==> src/rtl/mips_pkg.sv <==
// Shared MIPS pipeline types: store opcodes, store FSM states, data-memory write payload.
package mips_pkg;

  localparam int unsigned XLEN  = 32;
  localparam int unsigned BE_W  = XLEN / 8;
  localparam int unsigned CNT_W = 8;

  typedef enum logic [1:0] {
    OP_SB  = 2'b00,
    OP_SH  = 2'b01,
    OP_SW  = 2'b10,
    OP_RSV = 2'b11
  } st_op_e;

  typedef enum logic {
    ST_IDLE = 1'b0,
    ST_BUSY = 1'b1
  } store_state_e;

  typedef struct packed {
    logic [XLEN-1:0] addr;
    logic [XLEN-1:0] wdata;
    logic [BE_W-1:0] be;
  } dm_wr_t;

  // Word-align a byte address by clearing the byte offset.
  function automatic logic [XLEN-1:0] word_addr(input logic [XLEN-1:0] a);
    return {a[XLEN-1:2], 2'b00};
  endfunction

endpackage

==> src/rtl/store_lane_align.sv <==
// Combinational lane replication, byte-enable generation and alignment check for stores.
module store_lane_align
  import mips_pkg::*;
(
  input  logic [1:0]      op,
  input  logic [1:0]      byte_off,
  input  logic [XLEN-1:0] data,
  output logic [XLEN-1:0] wdata_c,
  output logic [BE_W-1:0] be_c,
  output logic            aligned_c,
  output logic            op_ok_c
);

  // Decode op into replicated write data, lane enables and an alignment flag.
  always_comb begin
    wdata_c   = data;
    be_c      = '0;
    aligned_c = 1'b0;
    op_ok_c   = 1'b1;
    case (st_op_e'(op))
      OP_SB: begin
        wdata_c   = {4{data[7:0]}};
        be_c      = 4'b0001 << byte_off;
        aligned_c = 1'b1;
      end
      OP_SH: begin
        wdata_c   = {2{data[15:0]}};
        be_c      = byte_off[1] ? 4'b1100 : 4'b0011;
        aligned_c = ~byte_off[0];
      end
      OP_SW: begin
        wdata_c   = data;
        be_c      = 4'b1111;
        aligned_c = (byte_off == 2'b00);
      end
      default: begin
        op_ok_c = 1'b0;
      end
    endcase
  end

endmodule

==> src/rtl/mem_store_unit.sv <==
// MEM-stage store unit: issues one registered data-memory write per store and
// holds it until acknowledged or until the wait limit expires.
module mem_store_unit
  import mips_pkg::*;
#(
  parameter int unsigned WAIT_LIMIT = 16
) (
  input  logic            clk,
  input  logic            rst_n,
  input  logic            st_valid,
  input  logic [1:0]      st_op,
  input  logic [XLEN-1:0] st_addr,
  input  logic [XLEN-1:0] st_data,
  input  logic            flush,
  input  logic            dm_ack,
  output logic            dm_req,
  output logic [XLEN-1:0] dm_addr,
  output logic [XLEN-1:0] dm_wdata,
  output logic [BE_W-1:0] dm_be,
  output logic            stall,
  output logic            done,
  output logic            misalign_exc,
  output logic            timeout_err
);

  localparam logic [CNT_W-1:0] CNT_LAST = CNT_W'(WAIT_LIMIT - 1);

  store_state_e     state_q, state_d;
  logic [CNT_W-1:0] cnt_q, cnt_d;
  dm_wr_t           wr_q, wr_d;
  logic             req_q, req_d;
  logic             done_q, done_d;
  logic             mis_q, mis_d;
  logic             tmo_q, tmo_d;

  logic [XLEN-1:0]  lane_wdata;
  logic [BE_W-1:0]  lane_be;
  logic             lane_aligned;
  logic             lane_op_ok;
  logic             store_seen;
  logic             accept;
  logic             misaligned;

  store_lane_align u_lane (
    .op        (st_op),
    .byte_off  (st_addr[1:0]),
    .data      (st_data),
    .wdata_c   (lane_wdata),
    .be_c      (lane_be),
    .aligned_c (lane_aligned),
    .op_ok_c   (lane_op_ok)
  );

  // Qualify the incoming store; only IDLE looks at it.
  assign store_seen = (state_q == ST_IDLE) && st_valid && !flush && lane_op_ok;
  assign accept     = store_seen && lane_aligned;
  assign misaligned = store_seen && !lane_aligned;

  // Freeze upstream while a store is being taken or is waiting on memory.
  assign stall = rst_n && (accept || ((state_q == ST_BUSY) && !dm_ack));

  // Next-state and next-output logic.
  always_comb begin
    state_d = state_q;
    cnt_d   = cnt_q;
    wr_d    = wr_q;
    req_d   = req_q;
    done_d  = 1'b0;
    mis_d   = 1'b0;
    tmo_d   = 1'b0;
    case (state_q)
      ST_IDLE: begin
        if (accept) begin
          wr_d.addr  = word_addr(st_addr);
          wr_d.wdata = lane_wdata;
          wr_d.be    = lane_be;
          req_d      = 1'b1;
          cnt_d      = '0;
          state_d    = ST_BUSY;
        end else if (misaligned) begin
          mis_d = 1'b1;
        end
      end
      ST_BUSY: begin
        // Ack takes priority over the timeout on the limit cycle.
        if (dm_ack) begin
          req_d   = 1'b0;
          done_d  = 1'b1;
          state_d = ST_IDLE;
        end else if (cnt_q == CNT_LAST) begin
          req_d   = 1'b0;
          tmo_d   = 1'b1;
          state_d = ST_IDLE;
        end else begin
          cnt_d = cnt_q + CNT_W'(1);
        end
      end
      default: begin
        state_d = ST_IDLE;
        req_d   = 1'b0;
      end
    endcase
  end

  // State and output registers with synchronous active-low reset.
  always_ff @(posedge clk) begin
    if (!rst_n) begin
      state_q <= ST_IDLE;
      cnt_q   <= '0;
      wr_q    <= '0;
      req_q   <= 1'b0;
      done_q  <= 1'b0;
      mis_q   <= 1'b0;
      tmo_q   <= 1'b0;
    end else begin
      state_q <= state_d;
      cnt_q   <= cnt_d;
      wr_q    <= wr_d;
      req_q   <= req_d;
      done_q  <= done_d;
      mis_q   <= mis_d;
      tmo_q   <= tmo_d;
    end
  end

  assign dm_req       = req_q;
  assign dm_addr      = wr_q.addr;
  assign dm_wdata     = wr_q.wdata;
  assign dm_be        = wr_q.be;
  assign done         = done_q;
  assign misalign_exc = mis_q;
  assign timeout_err  = tmo_q;

endmodule

==> config.mk <==
export PLATFORM = asap7
export DESIGN_NAME = mem_store_unit
export DESIGN_NICKNAME = d
export VERILOG_FILES = /design/src/rtl/mips_pkg.sv /design/src/rtl/store_lane_align.sv /design/src/rtl/mem_store_unit.sv
export SDC_FILE = /design/constraint.sdc
export NUM_CORES = 1
export LEC_CHECK = 0
export BUFFER_PORTS_ARGS = -buffer_cell BUFx2_ASAP7_75t_R
export CORE_ASPECT_RATIO = 0.9
export CORE_MARGIN = 3
export CORE_UTILIZATION = 56
export CORNER = BC
export DETAILED_ROUTE_END_ITERATION = 10
export MAX_ROUTING_LAYER = M5
export PLACE_DENSITY = 0.95
export SYNTH_ARGS = -nofsm -noshare
export SYNTH_HDL_FRONTEND = slang
export SYNTH_SLANG_ARGS = --single-unit
==> constraint.sdc <==
# times in ps, capacitances in fF
create_clock -name clk -period 450 [get_ports clk]
set_input_delay 22.5 -clock clk [delete_from_list [all_inputs] [get_ports clk]]
set_output_delay 22.5 -clock clk [all_outputs]
set_load 5 [all_outputs]
# After elaboration in Yosys (flattened, before gate mapping)
# Cells that the tools add are included.
op_classes:
  n_addsub: 1
  n_mul: 0
  div_mod_pow: 0
  magnitude_cmp: 0
  n_eq_ne: 7
  shift: 1
  mux: 20
  n_bitwise: 3
  reduce_logical: 20
op_table:
  columns: ["op", "n"]
  rows:
  - ["case mux 32 bit (2 select lines)", 1]
  - ["2-to-1 mux 8 bit", 3]
  - ["case mux 8 bit (2 select lines)", 1]
  - ["case mux 4 bit (3 select lines)", 1]
  - ["2-to-1 mux 1 bit", 10]
  - ["OR reduction 3 bit", 3]
  - ["adder 8 x 1 -> 8 bit, second input constant", 1]
  - ["equality test 8 x 4 -> 1 bit, second input constant", 1]
  - ["logical AND 1 bit", 7]
  - ["!= test 2 bit, second input constant", 3]
  - ["AND reduction 2 bit", 3]
  - ["logical NOT 2 bit", 2]
  - ["2-to-1 mux 4 bit", 1]
  - ["case mux 1 bit (2 select lines)", 2]
  - ["<< shifter 1 x 2 -> 4 bit, first input constant", 1]
  - ["logical NOT 1 bit", 3]
  - ["!= test 3 x 2 -> 1 bit, second input constant", 1]
  - ["NOT 1 bit", 3]
  - ["case mux 1 bit (3 select lines)", 1]
  - ["AND reduction 3 bit", 1]
  - ["equality test 2 x 1 -> 1 bit, second input constant", 1]
  - ["equality test 2 bit, second input constant", 1]
  - ["logical OR 1 bit", 1]
word_totals:
  register_bits: 79
  latch_bits: 0
  ram_bits: 0
  mem_bits_ro: 0
  in_bits: 71
  out_inout_bits: 73
  elab_cells: 61
  memories: 0

# Depth between registers and ports, before layout
# Gate-level depths: netlist (run 1).
depth:
  ltp_word: 7
  ltp_mapped: 7
  ltp_nobuf: 5

# Hierarchy
# A second synthesis (run 1) with hierarchy kept.
hier_totals:
  cells_unflattened: 473
  area_unflattened_um2: 57.168
modules_own_cells:
  columns: ["module", "n_inst", "cells_each", "area_per_inst_um2", "seq_area_each_um2"]
  rows:
  - ["mem_store_unit", 1, 379, 48.770, 23.036]
  - ["store_lane_align", 1, 94, 8.398, 0.000]

# Least setup slack after synthesis (run 1)
# No wires, ideal clock.
synth_path:
  path_type: "register to register"
  startpoint: "register cnt_q[0]"
  endpoint: "register cnt_q[2]"
  setup_ps: 15.4
  arrival_time_ps: 171.0
  required_ps: 434.6
  slack_ps: 263.7
  stages_incl_launch_ff: 6
  path_buffers: 0
  synth_period_minus_slack_ps: 186.3
  path_cell_list: "DFFHQNx1 -> OR4x1 -> OA31x2 -> AOI21x1 -> OR2x2 -> AND4x2"
synth_between:
  elab_chain_cells: 4
  word_cells_on_any_way: 7
  cone_classes: "add/sub (1); eq/ne (2); mux (3); reduce/logical (1)"
synth_lines:
  columns: ["item", "line", "text"]
  rows:
  - ["start, declared", "mem_store_unit.sv:29", "logic [CNT_W-1:0] cnt_q, cnt_d;"]
  - ["start signal, assigned", "mem_store_unit.sv:117", "cnt_q <= cnt_d;"]
  - ["adder 8 x 1 -> 8 bit", "mem_store_unit.sv:95", "cnt_d = cnt_q + CNT_W'(1);"]
  - ["2-to-1 mux 8 bit", "mem_store_unit.sv:90", "end else if (cnt_q == CNT_LAST) begin"]
  - ["2-to-1 mux 8 bit", "mem_store_unit.sv:86", "if (dm_ack) begin"]
  - ["case mux 8 bit (2 select lines)", "mem_store_unit.sv:71", "case (state_q)"]
# Parallel ways exist; a longest one is shown, timed or not. The select of a mux whose other input is x is not followed.
# A chain may end at the register's enable or synchronous reset.

# Final worst setup path (run 1)
layout_path:
  startpoint: "register state_q"
  endpoint: "output port stall"
layout_between:
  elab_chain_cells: 7
  word_cells_on_any_way: 8
  cone_classes: "bitwise (1); reduce/logical (7)"
layout_lines:
  columns: ["item", "line", "text"]
  rows:
  - ["start, declared", "mem_store_unit.sv:28", "store_state_e state_q, state_d;"]
  - ["start signal, assigned", "mem_store_unit.sv:116", "state_q <= state_d;"]
  - ["NOT 1 bit (no source line)", null, null]
  - ["logical AND 1 bit (3 in a row)", "mem_store_unit.sv:55", "assign store_seen = (state_q == ST_IDLE) && st_valid && !flush && lane_op_ok;"]
  - ["logical AND 1 bit", "mem_store_unit.sv:56", "assign accept = store_seen && lane_aligned;"]
  - ["logical OR 1 bit (*)", "mem_store_unit.sv:60", "assign stall = rst_n && (accept || ((state_q == ST_BUSY) && !dm_ack));"]
  - ["logical AND 1 bit (*)", "mem_store_unit.sv:60", null]
  - ["end, declared", "mem_store_unit.sv:20", "output logic stall,"]
# Mark *: on every way between the ends. The rest lies on a longest branch, timed or not.

==> results.yml, run 1 <==
detailed_routing:
  postRouteAntennaNets: 0
  first_pass_iters: 4
  drtIter0Drc: 210
  vias_per_cell: 6.99
  drcViolationCount: 0
  m2_length_um: 488
  avgRoutedWirePerCell_um: 2.38
  routed-via-count: 4607
  drt_wl_total_um: 1570
  dr_wl_m3_um: 742
  dr_wl_m4_um: 200
critical_path:
  cp-end-kind: "output pin"
  worst_setup_path_start_kind: "flop"
  required_ps: 428
  worstRegToRegCells: 4
  cp_max_fo: 35
  worst_r2r_endpoint: "dm_wdata[30]$_SDFFE_PN0P_"
  regToRegSetupSlack_ps: 185
  arrival_ps: 308
  r2r_start: "state_q$_SDFF_PN0_"
  critPathKind: "flop to output pin"
power_and_ir_drop:
  p_leak_uw: 0.0431
  pwr-share-seq_pct: 48.4
  swShare_pct: 27.7
  p_int_uw: 422
  p_per_area_nw_per_um2: 8670
  ir_drop_v: 0.00395
  finalPower_uw: 584
  combPwrFrac_pct: 21.7
  p_switching_uw: 162
  clkPwrFrac_pct: 29.9
sta:
  setup_viol: 0
  fin_crit_ps: 330
  finalSetupTns_ps: 0
  skew_ps: 3.42
  fin_crit_sh_pct: 73.4
  final_hold_viol_count: 0
  worst_pin_slew_ps: 200
  rsz0062_at_grt: "no"
  finalMaxSlewViolations: 0
  fmax_mhz: 3030
  maxSlewHeadroom_pct: 37.3
layout:
  fin_cells: 659
  nNetsFinal: 660
  areaGrowthSynthToFinish_pct: 24.9
  n_fill_cell: 433
  drive_above_1_share_pct: 50.8
  post-route-cell-area_sq_um: 67.4
  n_antenna_cell: 0
cts:
  cts_tree: "built"
  cts_root_buf: "BUFx2"
  cts_resized: 0
  clk_pin_slew_worst_paths_ps: 29
  htreeDepth: 3
  cts.sinks: 79
  cts_buffer_depth: 2
  clk_latency_ps: 47
  numCtsBuffers: 9
synth:
  synth_top_cell_area_share_pct: 42.7
  yosys.area_share.simple_pct: 11.9
  ys_seq_area_share_pct: 42.7
  synth_cells: 439
  synth_common_cells: "INVx1 (81), AO21x1 (79), DFFHQNx1 (79)"
  synth_cell_types: 29
  syn_area_per_cell_sq_um: 0.123
  syn-cell-area_sq_um: 53.9
  yosys_register_bits: 79
  synth_ff_type: "DFFHQNx1"
  synth.most_common_cell: "INVx1"
  synthAdderAreaFrac_pct: 0
  async_flop_share_pct: 0
  synthTopCellsByArea: "DFFHQNx1 (43%), OA211x2 (14%), AO21x1 (13%)"
  synth_comb_area_leader: "compound AO/OA/AOI/OAI gates"
  yosysWarnings: 1
  synth_xor_area_share_pct: 0.297
  synth_compound_area_share_pct: 33.0
  synth_top_cell_by_area: "DFFHQNx1"
grt:
  track_usage_pct: 9.49
  overflow: 0
  grt_max_degree: 85
  grt_pass1_wl_um: 2310
  grt_pass1_vias: 4186
status:
  status: "finished clean"
placement:
  place.gp.congestion: 0.631
  dpl-instance-area_sq_um: 63.4
  port_buffers: 141
  dpl.hpwl_um: 1180
  post-place-cells: 612
worst_hold_path:
  min-delay-start: "st_addr[12]"
  min_delay_path_depth: 3
  holdCritPathClass: "input pin to flop"
  whs_endpoint: "dm_addr[12]$_SDFFE_PN0P_"
floorplanning:
  io_pins: 144
  initial_utilization_pct: 58.7
  die_h_um: 15.3
  die-area_sq_um: 250
  rows: 33
  core-area_sq_um: 91.9
  die_w_um: 16.3
flow_run:
  max_cap_violations: 0
==> what timing repair did <==
item                                    in CTS  in global routing
hold buffers                                32                  0
endpoints found under the hold margin       32                  0
endpoints found under the setup margin       0                  0
setup buffers                                0                  0
==> registers in the layout, summed over array words and instances (netlist names) <==
signal,cells
cnt_q,8
dm_wdata,32
dm_be,4
state_q,1
dm_req,1
timeout_err,1
done,1
dm_addr,30
misalign_exc,1
==> power by group through the flow <==
stage          Clock (uW)  Combinational, uW  Sequential, uW
2_1_floorplan           0               90.3             293
3_3_place_gp            0                119             293
3_5_place_dp            0                120             293
4_1_cts               175                127             283
5_1_grt               182                132             283
6_report              175                127             283
==> metrics by stage <==
step / utilization (%) / hold WS (ps) / worst slack, ps
after floorplan: - / 22.5 / 264
after global placement: 69.0 / 37.3 / 155
after detailed placement: 69.0 / 37.4 / 152
after CTS: 73.3 / 3.43 / 130
after global routing: 73.3 / 0.520 / 110
final: 73.3 / 4.23 / 120
==> worst max-delay path: stages (launching register included) <==
cell      delay (ps)
DFFHQNx1          57
AND4x2            60
BUFx3             44
AND2x2            35
OA21x2            22
BUFx2             20
==> final cells by class <==
cell class	instances	area [sq um]	area share (%)
timing repair buffer	175	12.8	19.0
clock inverter	1	0.0729	0.108
inverter	81	3.54	5.26
tap	66	1.92	2.86
multi-input combinational	241	24.4	36.1
sequential	79	23.0	34.2
tie	2	0.0875	0.130
clock buffer	14	1.59	2.36
==> logic make-up (layout without fill, tap and decap cells) <==
group           count (synthesis)  after routing
compound gates                171            171
simple gates                   69             69
flops                          79             79
xor+xnor                        1              1
buf+inv                       118            271
other cells                     1              2
==> placed cells by master, fill, tap and decap left out, drive strengths merged, types with 2 or more instances in the layout <==
master | synthesis | routed
DFFHQN | 79 | 79
AND4 | 5 | 5
BUF | 37 | 189
OAI21 | 2 | 2
NAND2 | 3 | 3
AOI21 | 2 | 2
OA211 | 65 | 65
INV | 81 | 82
NOR2 | 5 | 5
OA21 | 11 | 11
AO21 | 80 | 80
OR3 | 13 | 13
AND3 | 11 | 11
AO221 | 8 | 8
OR2 | 6 | 6
AO32 | 2 | 2
AND2 | 22 | 22
TIELO | 1 | 2
==> per-layer routing <==
metal  share of wire [%]  vias to the layer above  GRT usage, %
M3                    47                      334          14.4
M1                     -                     1798             -
M4                    13                       96          3.72
M6                     0                        0             -
M5                   8.7                        0          3.80
M7                     0                        -             -
M2                    31                     2379          13.8
==> worst max path at each step <==
stage,startpoint,cells after the start,slack (ps),end
2_1_floorplan,cnt_q[0]$_SDFFE_PN0P_,5,264,cnt_q[2]$_SDFFE_PN0P_
3_3_place_gp,st_op[1],6,155,dm_be[2]$_SDFFE_PN0P_
3_5_place_dp,st_op[1],6,152,dm_be[2]$_SDFFE_PN0P_
4_1_cts,state_q$_SDFF_PN0_,5,130,stall
5_1_grt,state_q$_SDFF_PN0_,5,110,stall
6_report,state_q$_SDFF_PN0_,5,120,stall
(Power assumes the default switching activity.)
==> inputs of run 2 (changes only) <==
--- a/config.mk
+++ b/config.mk
@@ -5,14 +5,15 @@
 export SDC_FILE = /design/constraint.sdc
 export NUM_CORES = 1
 export LEC_CHECK = 0
+export ABC_AREA = 1
 export BUFFER_PORTS_ARGS = -buffer_cell BUFx2_ASAP7_75t_R
 export CORE_ASPECT_RATIO = 0.9
 export CORE_MARGIN = 3
-export CORE_UTILIZATION = 56
+export CORE_UTILIZATION = 47
 export CORNER = BC
 export DETAILED_ROUTE_END_ITERATION = 10
 export MAX_ROUTING_LAYER = M5
-export PLACE_DENSITY = 0.95
+export PLACE_DENSITY = 0.88
 export SYNTH_ARGS = -nofsm -noshare
 export SYNTH_HDL_FRONTEND = slang
 export SYNTH_SLANG_ARGS = --single-unit
==> constraint.sdc (replaced) <==
# times in ps, capacitances in fF
create_clock -name clk -period 290 [get_ports clk]
set_input_delay 14.5 -clock clk [delete_from_list [all_inputs] [get_ports clk]]
set_output_delay 14.5 -clock clk [all_outputs]
set_load 5 [all_outputs]
==> run 2 against run 1 <==
Synthesized cell count increased by 7.7%. Power increased by 61%. Sequential power increased by 57%. Sequential share of layout area decreased by 4.9 points. Largest cell class unchanged. Via count increased by 7.7%.
==> results.yml, run 2 <==
floorplanning:
  die_h_um: 16.5
  initial_utilization_pct: 48.4
  die-area_sq_um: 292
  io_pins: 144
  die_w_um: 17.7
  core-area_sq_um: 120
  rows: 38
synth:
  syn-cell-area_sq_um: 57.9
  yosys.area_share.simple_pct: 11.8
  yosys_register_bits: 79
  synthTopCellsByArea: "DFFHQNx1 (40%), AOI21x1 (18%), INVx1 (7.3%)"
  async_flop_share_pct: 0
  synth.most_common_cell: "INVx1"
  synth_xor_area_share_pct: 0.277
  synth_top_cell_area_share_pct: 39.8
  synth_common_cells: "INVx1 (97), AOI21x1 (88), DFFHQNx1 (79)"
  yosysWarnings: 1
  ys_seq_area_share_pct: 39.8
  synth_top_cell_by_area: "DFFHQNx1"
  synth_comb_area_leader: "compound AO/OA/AOI/OAI gates"
  synthAdderAreaFrac_pct: 0
  synth_compound_area_share_pct: 36.0
  syn_area_per_cell_sq_um: 0.122
  synth_cell_types: 25
  synth_ff_type: "DFFHQNx1"
  synth_cells: 473
layout:
  areaGrowthSynthToFinish_pct: 35.8
  n_fill_cell: 527
  seqCellArea_sq_um: 23.0
  multi_input_area_sq_um: 27.8
  final_cell_mix: "BUFx2 (254), INVx1 (97), AOI21x1 (88), DFFHQNx1 (79), AO21x1 (43)"
  nNetsFinal: 787
  mostFrequentLayoutCell: "BUFx2"
  largest_register_ffs: 32
  n_antenna_cell: 0
  fin_cells: 795
  drive_above_1_share_pct: 43.5
critical_path:
  critPathKind: "flop to output pin"
  cp_cell_sequence: "INVx2 -> OR2x2 -> NOR2x2 -> NAND2x2 -> INVx2 -> AO21x1 -> BUFx2"
  cp-end-kind: "output pin"
  regToRegSetupSlack_ps: 46
  cp_max_fo: 12
  arrival_ps: 262
  max_stage_delay_ps: 64
  slowest_stage: "DFFHQNx1"
  required_ps: 276
  r2r_start: "state_q$_SDFF_PN0_"
  worstRegToRegCells: 7
  cp_top_family: "buffers and inverters"
  worst_r2r_endpoint: "dm_addr[31]$_SDFFE_PN0P_"
  worst_path_most_repeated_cell: "INVx2"
  crit_buf_inv: 3
  worst_setup_path_start_kind: "flop"
flow_run:
  max_cap_violations: 0
sta:
  fin_crit_ps: 276
  worst_pin_slew_ps: 118
  fin_crit_sh_pct: 95.2
  finalMaxSlewViolations: 0
  fmax_mhz: 3620
  final_hold_viol_count: 0
  maxSlewHeadroom_pct: 63.3
  setup_viol: 0
  skew_ps: 2.53
  rsz0062_at_grt: "no"
  finalSetupTns_ps: 0
power_and_ir_drop:
  p_per_area_nw_per_um2: 11900
  p_leak_uw: 0.0447
  ir_drop_v: 0.00346
placement:
  post-place-cells: 668
  place.gp.congestion: 0.614
  port_buffers: 141
  dpl.hpwl_um: 1230
cts:
  postCtsSetupBuffers: 0
  cts.sinks: 79
  htreeDepth: 3
  clk_latency_ps: 47
  numCtsBuffers: 9
  cts_root_buf: "BUFx4"
  cts_buffer_depth: 2
  clk_pin_slew_worst_paths_ps: 18
  cts_tree: "built"
detailed_routing:
  drtIter0Drc: 158
  drt_wl_total_um: 1740
  drcViolationCount: 0
  avgRoutedWirePerCell_um: 2.19
  routed-via-count: 4961
  first_pass_iters: 4
  postRouteAntennaNets: 0
  vias_per_cell: 6.24
  m2_length_um: 585
  dr_wl_m3_um: 789
  dr_wl_m4_um: 189
worst_hold_path:
  whs_endpoint: "dm_wdata[22]$_SDFFE_PN0P_"
  min-delay-start: "st_op[1]"
  min_delay_path_depth: 4
  holdCritPathClass: "input pin to flop"
grt:
  overflow: 0
  grt_pass1_wl_um: 2630
  grt_pass1_vias: 4951
  grt_max_degree: 67
  track_usage_pct: 9.24
status:
  status: "finished clean"
run 2: area by class of cell:
cell class              count  area share [%]
multi-input cells         263            35.4
inverters                 101            5.72
tie cells                   2           0.111
flip-flops and latches     79            29.3
repair buffers            260            24.5
clock inverters             2           0.186
clock buffers              12            2.02
well taps                  76            2.82
run 2: repair_timing:
item,CTS,global route
hold buffers,112,1
endpoints found under the hold margin,69,1
gates resized for setup,0,0
run 2: worst min-delay path, cell delays in order:
cell     delay [ps]
BUFx2            14
INVx3            13
AOI21x1          12
AOI21x1           7
run 2: per-stage QoR:
step	util (%)	hold slack, ps	worst slack, ps	total power, uW	cell area (sq um)
floorplan	-	14.5	109	579	57.9
global placement	57.3	29.8	63.5	631	68.6
detailed placement	57.3	30.1	57.9	633	68.6
CTS	65.6	1.05	15.5	936	78.5
global route	65.7	0.291	5.59	959	78.6
finish	65.7	1.92	13.8	938	78.6
run 2: kinds of logic (layout without fill, tap and decap cells):
kind of cell,count (synthesis),count (layout)
simple gates,74,74
flops,79,79
buf+inv,130,375
xor+xnor,1,1
other cells,1,2
compound gates,188,188
run 2: worst max path at each step:
stage / slack, ps / startpoint / depth (start not counted) / to
after CTS: 16 / state_q$_SDFF_PN0_ / 7 / stall
after detailed placement: 58 / state_q$_SDFF_PN0_ / 7 / dm_wdata[1]$_SDFFE_PN0P_
after floorplan: 109 / state_q$_SDFF_PN0_ / 9 / dm_addr[18]$_SDFFE_PN0P_
final: 14 / state_q$_SDFF_PN0_ / 7 / stall
after global placement: 63 / state_q$_SDFF_PN0_ / 7 / dm_wdata[1]$_SDFFE_PN0P_
after global routing: 6 / state_q$_SDFF_PN0_ / 7 / stall
run 2: power by group:
part / switching [uW] / internal, uW / leakage (uW)
Combinational: 118 / 92.8 / 0.0303
Clock: 144 / 140 / 0.00141
Sequential: 11.3 / 432 / 0.0130
Total: 273 / 665 / 0.0447
run 2: metal layers:
layer	part of all wire, %	global-route usage, %	up-vias
M6	0	-	0
M3	45	14.2	341
M4	11	2.71	104
M7	0	-	-
M5	10	4.02	0
M2	34	13.8	2540
M1	-	-	1976
==> inputs of run 3 (changes only) <==
--- a/config.mk
+++ b/config.mk
@@ -5,15 +5,14 @@
 export SDC_FILE = /design/constraint.sdc
 export NUM_CORES = 1
 export LEC_CHECK = 0
-export ABC_AREA = 1
 export BUFFER_PORTS_ARGS = -buffer_cell BUFx2_ASAP7_75t_R
 export CORE_ASPECT_RATIO = 0.9
 export CORE_MARGIN = 3
-export CORE_UTILIZATION = 47
+export CORE_UTILIZATION = 29
 export CORNER = BC
 export DETAILED_ROUTE_END_ITERATION = 10
 export MAX_ROUTING_LAYER = M5
-export PLACE_DENSITY = 0.88
+export PLACE_DENSITY = 0.64
 export SYNTH_ARGS = -nofsm -noshare
 export SYNTH_HDL_FRONTEND = slang
 export SYNTH_SLANG_ARGS = --single-unit
==> constraint.sdc (replaced) <==
# times in ps, capacitances in fF
create_clock -name clk -period 240 [get_ports clk]
set_input_delay 12 -clock clk [delete_from_list [all_inputs] [get_ports clk]]
set_output_delay 12 -clock clk [all_outputs]
set_load 5 [all_outputs]
==> run 3 against run 2 <==
Setup slack better by 5.5 ps. First-iteration DRC count is 45% lower. Sequential share of layout area is 2.4 points higher. Cell count is 6.3% lower. Global-route usage is 2.3 points lower. Clock power is 15% higher. Register-to-register slack worse by 18 ps. Via count is 3.5% lower. Power is 19% higher. Critical path depth is 3 lower. Count of clock-buffer cells in the layout is 1 higher. Largest cell class unchanged.
==> results.yml, run 3 (same netlist as run 1, synthesis figures left out) <==
status:
  status: "finished clean"
layout:
  multi_input_area_sq_um: 24.4
  nNetsFinal: 718
  areaGrowthSynthToFinish_pct: 34.8
  mostFrequentLayoutCell: "BUFx2"
  final_cell_mix: "BUFx2 (227), INVx1 (81), AO21x1 (79), DFFHQNx1 (78), OA211x2 (65)"
  drive_above_1_share_pct: 55.3
  largest_register_ffs: 32
  n_fill_cell: 905
  seqCellArea_sq_um: 23.1
  n_antenna_cell: 0
sta:
  fin_crit_sh_pct: 91.9
  finalMaxSlewViolations: 0
  rsz0062_at_grt: "no"
  fin_crit_ps: 221
  finalSetupTns_ps: 0
  final_hold_viol_count: 0
  fin_ws_ps: 19.3
  setup_viol: 0
  timing.hold.ws_ps: 5.40
  worst_pin_slew_ps: 143
  skew_ps: 2.45
  maxSlewHeadroom_pct: 55.4
  fmax_mhz: 4530
critical_path:
  r2r_start: "state_q$_SDFF_PN0_"
  cp-end-kind: "output pin"
  critPathLaunch: "state_q$_SDFF_PN0_"
  cp_max_fo: 15
  critPathKind: "flop to output pin"
  arrival_ps: 209
  required_ps: 228
  worst_setup_path_start_kind: "flop"
  regToRegSetupSlack_ps: 28
worst_hold_path:
  min-delay-start: "st_addr[16]"
  holdCritPathClass: "input pin to flop"
power_and_ir_drop:
  p_per_area_nw_per_um2: 15400
  ir_drop_v: 0.00421
  p_switching_uw: 315
  swShare_pct: 28.1
  pwr-share-seq_pct: 47.5
  finalPower_uw: 1120
  p_int_uw: 804
  p_leak_uw: 0.0462
  combPwrFrac_pct: 23.3
  clkPwrFrac_pct: 29.2
cts:
  clk_latency_ps: 48
  htreeDepth: 3
  numCtsBuffers: 9
  cts.sinks: 79
  cts_root_buf: "BUFx4"
  cts_buffer_depth: 2
  cts_tree: "built"
  clk_pin_slew_worst_paths_ps: 19
  postCtsSetupBuffers: 0
detailed_routing:
  postRouteAntennaNets: 0
  drtIter0Drc: 87
  m2_length_um: 609
  first_pass_iters: 4
  drcViolationCount: 0
  avgRoutedWirePerCell_um: 2.33
  drt_wl_total_um: 1730
  routed-via-count: 4786
  vias_per_cell: 6.42
  dr_wl_m4_um: 187
  dr_wl_m3_um: 802
floorplanning:
  die-area_sq_um: 386
  rows: 47
  die_w_um: 20.4
  io_pins: 144
  core-area_sq_um: 182
  initial_utilization_pct: 29.7
  die_h_um: 18.9
placement:
  port_buffers: 141
  dpl.hpwl_um: 1320
  post-place-ws_ps: 43.2
  place.gp.congestion: 0.583
grt:
  track_usage_pct: 6.91
  overflow: 0
  grt_max_degree: 53
  grt_pass1_vias: 4562
  grt_pass1_wl_um: 2570
flow_run:
  max_cap_violations: 0
## run 3: cell types whose count changed in the layout (fill, tap and decap cells not counted), sizes merged, moves of 13 or more
cell / delta
NAND2: -33
AOI21: -86
OA211: +65
OR3: +13
BUF: -26
AO21: +37
OAI21: -33
INV: -20
## run 3: worst paths after layout
| path | end | cells after the start |
|---|---|---|
| worst max register to register | dm_addr[29]$_SDFFE_PN0P_ | 4 |
| worst min-delay path | dm_addr[16]$_SDFFE_PN0P_ | 4 |
| worst max-delay path | stall | 4 |
| worst min register to register | dm_be[2]$_SDFFE_PN0P_ | 2 |
## run 3: through the flow
| stage | instance area (sq um) | cells | utilization, % |
|---|---|---|---|
| after floorplan | 54.0 | 440 | - |
| after CTS | 72.7 | 745 | 40.0 |
| after detailed placement | 64.7 | 644 | 35.7 |
| after global routing | 72.7 | 745 | 40.1 |
| after global placement | 64.7 | 644 | 35.7 |
| final | 72.7 | 745 | 40.1 |
## run 3: power by group through the flow
stage	logic [uW]	registers, uW	clock network, uW
after global placement	228	550	0
final	260	531	327
after global routing	272	532	345
after CTS	262	532	334
after detailed placement	230	550	0
after floorplan	169	549	0
## run 3: critical path, stage by stage (launching register included)
cell	delay, ps
DFFHQNx2	53
AND4x2	43
AND2x4	25
OA21x2	19
BUFx2	20
## run 3: timing repair
action	CTS	global route
setup endpoints to repair	0	1
hold buffers	86	0
endpoints found under the hold margin	55	0
gates resized for setup	0	2
## run 3: cell type report
type,instances,area share (%)
Multi-Input combinational cell,241,33.6
Sequential cell,79,31.7
Timing Repair Buffer,233,23.7
Inverter,81,4.87
Tap cell,94,3.77
Clock buffer,13,2.06
Clock inverter,2,0.200
Tie cell,2,0.120
## run 3: per-layer routing
layer,part of all wire (%),track usage [%]
M2,35,10.4
M3,46,10.3
M4,11,2.76
M5,7.7,2.57
M6,0,-
M7,0,-
